===== src/rtl/data_memory_bridge.sv =====
// -----------------------------------------------------------------------------
// data_memory_bridge
//
// Connects the processor's MEM-stage data-memory request to a variable-latency
// external word memory. Stores are posted into a small write buffer and retired
// in the background. Loads first drain the buffer, then issue a single read.
// The pipeline is stalled for loads and for stores that find the buffer full.
// Misaligned word accesses, and read+write together, are flagged as an exception
// and otherwise ignored.
//
// Ports:
//   clk, rst             rising-edge clock, asynchronous active-high reset
//   EX_MEM_MemRead       load request from the MEM stage
//   EX_MEM_MemWrite      store request from the MEM stage
//   DataMemoryAddress    byte address (must be word aligned)
//   DataMemoryWriteData  store data
//   DataMemoryReadData   registered load result, held until the next load
//   MemStall             freezes PC, IF/ID, ID/EX and EX/MEM while high
//   MisalignExc          combinational illegal-access flag
//   mem_req/mem_we       external request valid / write select
//   mem_addr, mem_wdata  external word address and write data
//   mem_ack, mem_rdata   external completion and read data
//   wb_count             write-buffer occupancy (0..WB_DEPTH)
// -----------------------------------------------------------------------------
module data_memory_bridge #(
    parameter int DATA_W   = 32,
    parameter int ADDR_W   = 32,
    parameter int WB_DEPTH = 4
) (
    input  logic                        clk,
    input  logic                        rst,
    input  logic                        EX_MEM_MemRead,
    input  logic                        EX_MEM_MemWrite,
    input  logic [ADDR_W-1:0]           DataMemoryAddress,
    input  logic [DATA_W-1:0]           DataMemoryWriteData,
    output logic [DATA_W-1:0]           DataMemoryReadData,
    output logic                        MemStall,
    output logic                        MisalignExc,
    output logic                        mem_req,
    output logic                        mem_we,
    output logic [ADDR_W-3:0]           mem_addr,
    output logic [DATA_W-1:0]           mem_wdata,
    input  logic                        mem_ack,
    input  logic [DATA_W-1:0]           mem_rdata,
    output logic [$clog2(WB_DEPTH):0]   wb_count
);

    localparam int PTR_W = $clog2(WB_DEPTH);
    localparam int CNT_W = PTR_W + 1;
    localparam int WA_W  = ADDR_W - 2;

    typedef enum logic [1:0] {
        IDLE    = 2'd0,
        DRAIN   = 2'd1,
        RD_REQ  = 2'd2,
        RD_DONE = 2'd3
    } state_t;

    // Current FSM state; kept as a named signal so it can be probed.
    state_t state;
    state_t state_n;

    // Write buffer storage and bookkeeping.
    logic [WA_W-1:0]   buf_addr [WB_DEPTH];
    logic [DATA_W-1:0] buf_data [WB_DEPTH];
    logic [PTR_W-1:0]  head;
    logic [PTR_W-1:0]  tail;
    logic [CNT_W-1:0]  count;

    // Request-side decode.
    logic              illegal;
    logic              load_ok;
    logic              store_ok;
    logic              full;
    logic [WA_W-1:0]   req_word;

    // Handshake events this cycle.
    logic              push;
    logic              pop;
    logic              rd_ack;

    // Buffer state after this cycle's pop/push.
    logic [CNT_W-1:0]  count_after_pop;
    logic [CNT_W-1:0]  count_n;
    logic [PTR_W-1:0]  head_n;

    // Next values of the registered request.
    logic              req_n;
    logic              we_n;
    logic [WA_W-1:0]   addr_n;
    logic [DATA_W-1:0] wdata_n;

    logic              stall_raw;

    assign illegal  = ((EX_MEM_MemRead || EX_MEM_MemWrite) && (DataMemoryAddress[1:0] != 2'b00))
                    || (EX_MEM_MemRead && EX_MEM_MemWrite);
    assign load_ok  = EX_MEM_MemRead  && !illegal;
    assign store_ok = EX_MEM_MemWrite && !illegal;
    assign req_word = DataMemoryAddress[ADDR_W-1:2];

    // Full is taken from the registered count, so a pop in the same cycle
    // does not let a waiting store in until the following cycle.
    assign full = (count == CNT_W'(WB_DEPTH));

    // Stores are only accepted in IDLE: in every other state the MEM-stage
    // inputs still belong to the load being serviced.
    assign push = (state == IDLE) && store_ok && !full;

    // External handshake: a request (mem_req with mem_we/mem_addr/mem_wdata)
    // is offered from a register and held unchanged until the memory answers
    // with mem_ack in some cycle where mem_req is high; that cycle completes
    // the transfer. mem_ack while mem_req is low carries no meaning.
    assign pop    = mem_req &&  mem_we && mem_ack;
    assign rd_ack = mem_req && !mem_we && mem_ack;

    assign count_after_pop = count - CNT_W'(pop);
    assign count_n         = count_after_pop + CNT_W'(push);
    assign head_n          = head + PTR_W'(pop);

    // Next-state and stall decode.
    always_comb begin
        state_n   = state;
        stall_raw = 1'b0;
        case (state)
            IDLE: begin
                if (load_ok) begin
                    stall_raw = 1'b1;
                    state_n   = (count != '0) ? DRAIN : RD_REQ;
                end else if (store_ok && full) begin
                    stall_raw = 1'b1;
                end
            end
            DRAIN: begin
                stall_raw = 1'b1;
                // Leave once the last buffered store is acknowledged; also
                // covers arriving here after the buffer already emptied.
                if ((count == '0) || (pop && (count == CNT_W'(1)))) begin
                    state_n = RD_REQ;
                end
            end
            RD_REQ: begin
                stall_raw = 1'b1;
                if (rd_ack) begin
                    state_n = RD_DONE;
                end
            end
            RD_DONE: begin
                state_n = IDLE;
            end
            default: begin
                state_n = IDLE;
            end
        endcase
    end

    // Next registered request. An outstanding request is frozen until its ack;
    // otherwise the next one is chosen from where the FSM and buffer will be
    // after this edge, so back-to-back transfers need no idle cycle.
    always_comb begin
        req_n   = mem_req;
        we_n    = mem_we;
        addr_n  = mem_addr;
        wdata_n = mem_wdata;
        if (!mem_req || mem_ack) begin
            req_n = 1'b0;
            we_n  = 1'b0;
            if (state_n == RD_REQ) begin
                req_n  = 1'b1;
                we_n   = 1'b0;
                addr_n = req_word;
            end else if (((state_n == IDLE) || (state_n == DRAIN)) && (count_n != '0)) begin
                req_n = 1'b1;
                we_n  = 1'b1;
                if (count_after_pop == '0) begin
                    // The entry being pushed this edge becomes the head; its
                    // storage is not written yet, so take it from the inputs.
                    addr_n  = req_word;
                    wdata_n = DataMemoryWriteData;
                end else begin
                    addr_n  = buf_addr[head_n];
                    wdata_n = buf_data[head_n];
                end
            end
        end
    end

    always_ff @(posedge clk or posedge rst) begin
        if (rst) begin
            state              <= IDLE;
            head               <= '0;
            tail               <= '0;
            count              <= '0;
            mem_req            <= 1'b0;
            mem_we             <= 1'b0;
            mem_addr           <= '0;
            mem_wdata          <= '0;
            DataMemoryReadData <= '0;
        end else begin
            state     <= state_n;
            head      <= head_n;
            count     <= count_n;
            mem_req   <= req_n;
            mem_we    <= we_n;
            mem_addr  <= addr_n;
            mem_wdata <= wdata_n;
            if (push) begin
                tail <= tail + PTR_W'(1);
            end
            if (rd_ack && (state == RD_REQ)) begin
                DataMemoryReadData <= mem_rdata;
            end
        end
    end

    // Buffer storage needs no reset: entries are only read once counted.
    always_ff @(posedge clk) begin
        if (push) begin
            buf_addr[tail] <= req_word;
            buf_data[tail] <= DataMemoryWriteData;
        end
    end

    assign MemStall    = stall_raw && !rst;
    assign MisalignExc = illegal   && !rst;
    assign wb_count    = count;

endmodule


===== config.mk =====
export PLATFORM = asap7
export DESIGN_NAME = data_memory_bridge
export DESIGN_NICKNAME = d
export VERILOG_FILES = /design/src/rtl/data_memory_bridge.sv
export SDC_FILE = /design/constraint.sdc
export NUM_CORES = 1
export LEC_CHECK = 0
export BUFFER_PORTS_ARGS = -buffer_cell BUFx3_ASAP7_75t_R
export CAP_MARGIN = 20
export CORE_UTILIZATION = 30
export CORNER = TC
export DETAILED_ROUTE_END_ITERATION = 8
export SYNTH_ARGS = -nofsm -noshare
export SYNTH_HDL_FRONTEND = slang
export SYNTH_SLANG_ARGS = --single-unit

===== constraint.sdc =====
# times in ps, capacitances in fF
create_clock -name clk -period 950 [get_ports clk]
set_input_delay 237.5 -clock clk [delete_from_list [all_inputs] [get_ports clk]]
set_output_delay 237.5 -clock clk [all_outputs]
set_load 2 [all_outputs]

==> impl_results.md, run 1 <==
- Tmin final: approximately 670 ps
- Worst r2r src: mem_req$_DFFE_PP0P_
- Worst-skew pair later-pin latency: 95 ps
- Fin util: 0.341
- Clk_skew: 9.30 ps
- Mapped Cells: 1722
- CTS buffer count: 22
- Clock slew at reported path FFs: approximately 16 ps
- Vias: between 15k and 20k
- Initial DRC Count: around 460
- Total GRT Usage: 0.0723
- P&R area growth vs syn: 12.5%
- CP Max Fanout: between 60 and 70
- Clock root cell: BUFx8
- Tightest Pin Transition: 245 ps
- Die Y: between 30 and 40 um
- Nets: between 2k and 2.5k
- Clk sinks: 353
- Final setup margin: about 280 ps
- Final Power: 2.63 mW
- Final wirelength: 5760 um
- RSZ-0062 raised after global routing: false
- Post-Place Worst Slack: ~280 ps
- Final period utilization: 0.702
- Die Width: between 30 and 40 um
- Die area: approximately 940 um^2
- Pwr per Cell Area: 9500 mW/mm^2
- Fmax: about 1500 MHz
- Placed Cells: between 2k and 2.5k
- CTS hold repair buffers: 0
- Vias in the first global route: approximately 15k
- R2R depth: 7
- DR pass1 iterations: 4
- R2R Setup Slk: approximately 440 ps
- Max-Slew Margin vs Limit: 0.235
- Crit path kind: primary input to output pin
- Final Slew Violations: 0
- Placed Area: approximately 270 um^2
- Setup TNS: 0 ps
- TritonCTS clock tree: built
- Hold_sp: DataMemoryReadData[10]$_DFFE_PP0P_
- Synthesis Warnings: 1
- Final hold vios: 0
- Port bufs: between 200 and 250
- Setup Viol. Count Final: 0
- Initial Utilization: 0.303
- Placer Congestion: roughly 0.53
- Finished Layout Cells: 2191
- DRC: 0
- Max cap viols: 0
- CP Data Arrival Time: 430 ps
- Post-CTS Resized: 0
- Leak: roughly 200 nW
- Hold Crit Depth: 2
- Crit path launch type: primary input
- Pin count of the biggest net entering global routing: roughly 130
- Netlist Area Pre-Place: ~250 um^2
- Avg Inst Size Synth: about 0.14 um^2
- Gr ovfl total: 0
- Share of post-route cells with drive strength above 1: 0.258
- First-pass GRT wire length: a little under 9000 um
- Core Area: slightly above 800 um^2
- Post-route ant nets: 0
- Max IR drop VDD: 0.00406 V
- Crit. End Element: output pin
- Vias per cell: roughly 7.5
- DR WL/cell: between 2 and 3 um
- Row cnt: about 110
- H-tree lvl count: 1
- Post CTS Setup Buffer Count: 0
- Final Instance Area: ~280 um^2
- Worst reg2reg path endpoint: mem_addr[8]$_DFFE_PP0P_
- Detailed Place HPWL: 3400 um
- Clk buf depth: 3
- Status: completed
- Boundary Pins: 202
- Synth Register Bits: between 300 and 400
- Seq/Total Area, Yosys: 0.456
- Worst path required time: 713 ps
- Hold_ws: 70.1 ps
- Diode count: 0
- Hold Path Class: flop to flop
- Hold endpoint: DataMemoryReadData[10]$_DFFE_PP0P_
- Netlist cell types: 34
-- synth_stat cells, drive strengths merged --
cell / number / area (um^2)
NAND2: 38 / 3.38
OA21: 65 / 6.63
OR3: 5 / 0.437
NOR3: 1 / 0.160
AND5: 1 / 0.117
AND3: 75 / 6.56
NAND3: 1 / 0.160
OR4: 2 / 0.204
AND4: 1 / 0.102
AND2: 89 / 7.79
AO221: 90 / 13.1
XNOR2: 5 / 0.802
AO31: 1 / 0.233
OA31: 31 / 6.78
OA211: 4 / 0.467
AO32: 3 / 0.350
XOR2: 2 / 0.321
AO21: 292 / 25.5
AO211: 30 / 7.00
DFFHQN: 248 / 72.3
DFFASRHQN: 105 / 39.8
INV: 114 / 5.00
AOI211: 32 / 5.60
AOI21: 65 / 7.58
NOR2: 255 / 22.3
TIEHI: 1 / 0.0437
OR2: 4 / 0.350
OR5: 3 / 0.350
OAI21: 1 / 0.117
BUF: 158 / 12.1
-- placed cells by master (no fill, tap or decap), types with 3 or more instances in the layout --
master / instances
INVx1: 112
OA21x2: 65
AO221x1: 90
BUFx8: 7
OR2x2: 4
XNOR2x2: 5
NAND2x1: 37
BUFx16f: 19
DFFASRHQNx1: 105
NOR2x1: 255
BUFx24: 3
BUFx6f: 4
OA31x2: 31
OR3x1: 5
OA211x2: 4
AO211x2: 30
INVx3: 4
AND2x2: 89
DFFHQNx1: 248
BUFx10: 5
OR5x1: 3
AOI211x1: 32
AND3x1: 75
AO21x1: 290
AOI21x1: 65
BUFx3: 213
TIEHIx1: 105
-- registers in the layout, summed over array words and instances (netlist names) --
| signal | count |
|---|---|
| mem_addr | 30 |
| mem_req | 1 |
| state | 2 |
| head | 2 |
| wb_count | 3 |
| mem_we | 1 |
| buf_data | 128 |
| buf_addr | 120 |
| DataMemoryReadData | 32 |
| mem_wdata | 32 |
| tail | 2 |
-- where the power goes --
part,internal (mW),switching [mW]
sequential,0.834,0.143
combinational,0.652,0.619
clock,0.209,0.168
-- final cells by class --
| class | count | area (um^2) |
|---|---|---|
| clock buffer | 32 | 9.11 |
| clock inverter | 8 | 1.50 |
| fill | 3639 | 533 |
| inverter | 114 | 5.03 |
| multi-input combinational | 1096 | 117 |
| sequential | 353 | 112 |
| tap | 263 | 7.67 |
| tie | 105 | 4.59 |
| timing repair buffer | 220 | 19.8 |
-- critical path, cell delays in order --
cell and delay (ps):
BUFx3 14, INVx3 57, OA211x2 81, BUFx3 23
-- worst max-delay path by stage --
stage / from / to / cells after the start
after global routing: rst / MemStall / 4
after CTS: rst / MemStall / 4
after detailed placement: rst / MemStall / 4
final: rst / MemStall / 4
after global placement: rst / MemStall / 4
after floorplan: rst / MemStall / 2
-- metal layers --
layer | share of wire | routed length (um) | GRT usage
M7 | 0 | 0 | 0
M6 | 0 | 0 | 0
M5 | 0.035 | 203 | 0.0161
M4 | 0.097 | 557 | 0.0226
M3 | 0.47 | 2700 | 0.144
M2 | 0.40 | 2300 | 0.171
-- kinds of logic (layout without fill, tap and decap cells) --
group	after synthesis	count (layout)	synth area share
xor+xnor	7	7	0.00457
compound gates	614	614	0.299
simple gates	475	475	0.171
buf+inv	272	374	0.0697
other cells	1	105	0.000178
flops	353	353	0.456
(Power assumes the default switching activity.)
==> inputs of run 2 (changes only) <==
--- a/config.mk
+++ b/config.mk
@@ -5,6 +5,7 @@
 export SDC_FILE = /design/constraint.sdc
 export NUM_CORES = 1
 export LEC_CHECK = 0
+export ABC_AREA = 1
 export BUFFER_PORTS_ARGS = -buffer_cell BUFx3_ASAP7_75t_R
 export CAP_MARGIN = 20
 export CORE_UTILIZATION = 30
==> constraint.sdc (replaced) <==
# times in ps, capacitances in fF
create_clock -name clk -period 550 [get_ports clk]
set_input_delay 137.5 -clock clk [delete_from_list [all_inputs] [get_ports clk]]
set_output_delay 137.5 -clock clk [all_outputs]
set_load 2 [all_outputs]
==> run 2 against run 1 <==
First-iteration DRC count decreased by 39%; synthesized cell count increased by 13%; clock power grew 73%; design area up 4.4%; clock-buffer cell count up 3; worst hold slack lost 14 ps; global-route usage down 0.58 points.
==> impl_results.md, run 2 <==
- Status: completed
- Post-route ant nets: 0
- Nets: around 2.3k
- Vias: 16.5k
- Tightest Pin Transition: approximately 180 ps
- Pin count of the biggest net entering global routing: 65
- Clk buf depth: 3
- Initial Utilization: 0.304
- Core Area: ~830 um^2
- TritonCTS clock tree: built
- Avg Inst Size Synth: roughly 0.13 um^2
- Tmin final: 439 ps
- Pwr per Cell Area: 16600 mW/mm^2
- Boundary Pins: 202
- Commonest cells post-synth: 364 x NAND2x1, 322 x NOR2x1, 281 x AO21x1
- RSZ-0062 raised after global routing: false
- Clock root cell: BUFx8
- Total GRT Usage: 0.0665
- Final Instance Area: between 200 and 300 um^2
- Fmax: 2280 MHz
- Leak: around 220 nW
- Initial DRC Count: roughly 280
- Hold_ws: 56.5 ps
- Finished Layout Cells: 2492
- Placed Cells: approximately 2.5k
- Asr flop ratio synth: 0.297
- Worst-skew pair later-pin latency: 95 ps
- Sequential group share of total power: 0.333
- Largest registers: buf_data: 128 flops, buf_addr: 120 flops
- Post CTS Setup Buffer Count: 0
- Fin util: 0.349
- Max IR drop VDD: between 0.005 and 0.006 V
- R2R Setup Slk: roughly 120 ps
- Cells along the critical path: NAND2x2 > OR3x1 > AND3x1 > AOI211x1 > BUFx3
- DR WL/cell: around 2.1 um
- Placer Congestion: ~0.55
- CP Data Arrival Time: 302 ps
- Share of post-route cells with drive strength above 1: 0.156
- Die area: roughly 960 um^2
- Final Slew Violations: 0
- CP Max Fanout: 5
- CTS hold repair buffers: 0
- Clk_skew: 8.98 ps
- Max-Slew Margin vs Limit: 0.423
- Most common cell in the netlist: NAND2x1
- Post-Place Worst Slack: 49.8 ps
- Worst path required time: between 400 and 500 ps
- Diode count: 0
- Largest Register: buf_data
- Row cnt: 106
- Vias per cell: 6.60
- Most common flop cell mapped by yosys: DFFHQNx1
- Psw: 1.97 mW
- Final hold vios: 0
- H-tree lvl count: 1
- DR pass1 iterations: 4
- Share of the synthesized area in the top cell type: 0.287
- Crit. End Element: output pin
- Comb power frac: 0.531
- Vias in the first global route: roughly 16k
- Port bufs: between 200 and 250
- Fillers: ~3.8k
- Most frequent cells in the layout: 364 x NAND2x1, 322 x NOR2x1, 281 x AO21x1, 248 x DFFHQNx1, 231 x BUFx3
- Mapped Cells: between 1.5k and 2k
- Detailed Place HPWL: 3620 um
- Synthesis Warnings: 1
- Area leader, netlist: DFFHQNx1
- Commonest non-fill, non-tap cell in the layout: NAND2x1
- Netlist cell types: 30
- Post-CTS Resized: 0
- Die Width: 31.0 um
- Setup TNS: 0 ps
- Clock slew at reported path FFs: roughly 16 ps
- First-pass GRT wire length: around 8300 um
- Seq/Total Area, Yosys: 0.446
- Setup Viol. Count Final: 0
- Final wirelength: about 5400 um
- Synth top area cells: DFFHQNx1 29%, DFFASRHQNx1 16%, NAND2x1 13%
- Placed Area: around 280 um^2
- P&R area growth vs syn: 14.6%
- Sw Share: 0.410
- Gr ovfl total: 0
- Crit path launch type: flop
- Final Power: approximately 4.8 mW
- Max cap viols: 0
- Clk sinks: 353
- Storage element area: between 100 and 150 um^2
- Internal power: between 2 and 3 mW
- Die Y: ~31 um
- Netlist Area Pre-Place: 252 um^2
- Slowest stage delay, CP: about 85 ps
- Synth Register Bits: ~350
- Crit path kind: flop to output pin
- Final setup margin: between 100 and 150 ps
- Area occupied by multi-input gates: about 120 um^2
- CTS buffer count: 22
- DRC: 0
- Clock Power Share: 0.136
- Worst path slowest cell: DFFASRHQNx1
- Hold Path Class: flop to flop
- Largest register FFs: between 100 and 150
- Final period utilization: 0.799
==> run 2: cell types whose count changed after synthesis, moves of 29 or more <==
cell      previous run  this run
OA21x2              65         1
AND2x2              89         4
AND3x1              75       160
OAI21x1              1       103
OA31x2              31         0
AO221x1             90         0
NAND2x1             37       364
AO211x2             30         0
INVx1              113       143
NOR2x1             255       322
AOI211x1            32         3
==> run 2: power by group through the flow <==
stage | Sequential, mW | Combinational, mW | Clock, mW
after floorplan | 1.60 | 2.13 | 0
after global placement | 1.62 | 2.55 | 0
after detailed placement | 1.62 | 2.57 | 0
after global routing | 1.62 | 2.70 | 0.687
after CTS | 1.60 | 2.58 | 0.664
final | 1.60 | 2.55 | 0.652
==> run 2: layout make-up <==
type / instances / share of cell area
Clock buffer: 35 / 0.0334
Clock inverter: 5 / 0.00217
Inverter: 150 / 0.0235
Multi-Input combinational cell: 1319 / 0.424
Sequential cell: 353 / 0.389
Tap cell: 266 / 0.0269
Tie cell: 105 / 0.0159
Timing Repair Buffer: 259 / 0.0850
==> run 2: final timing paths <==
path | cells after the start | start | to
setup / recovery | 5 | wb_count[0]$_DFF_PP0_ | MemStall
hold / removal | 1 | mem_wdata[5]$_DFFE_PP0P_ | mem_wdata[5]$_DFFE_PP0P_
setup reg to reg | 9 | mem_req$_DFFE_PP0P_ | mem_addr[8]$_DFFE_PP0P_
hold reg to reg | 1 | mem_wdata[5]$_DFFE_PP0P_ | mem_wdata[5]$_DFFE_PP0P_
max in group asynchronous | 3 | rst | mem_wdata[24]$_DFFE_PP0P_
min in group asynchronous | 2 | rst | DataMemoryReadData[29]$_DFFE_PP0P_
==> run 2: cell families after synthesis <==
family	Yosys count	share of synthesized area
buf+inv	280	0.0677
xor+xnor	9	0.00579
compound gates	428	0.166
other cells	1	0.000174
flops	353	0.446
simple gates	882	0.314
==> run 2: routing by layer <==
metal | global-route usage | vias up | wire length [um]
M4 | 0.0173 | 143 | 393
M5 | 0.0172 | 0 | 203
M6 | 0 | 0 | 0
M2 | 0.161 | 9084 | 2300
M7 | 0 | - | 0
M3 | 0.129 | 622 | 2460
M1 | - | 6601 | -
==> run 2: worst max-delay path, delay by kind of cell, from the launching register on <==
kind / cells / cell delay, ps
buffers and inverters: 1 / 25
and+or+nand+nor: 3 / 86
DFF: 1 / 85
AOI/OAI and AO/OA: 1 / 11
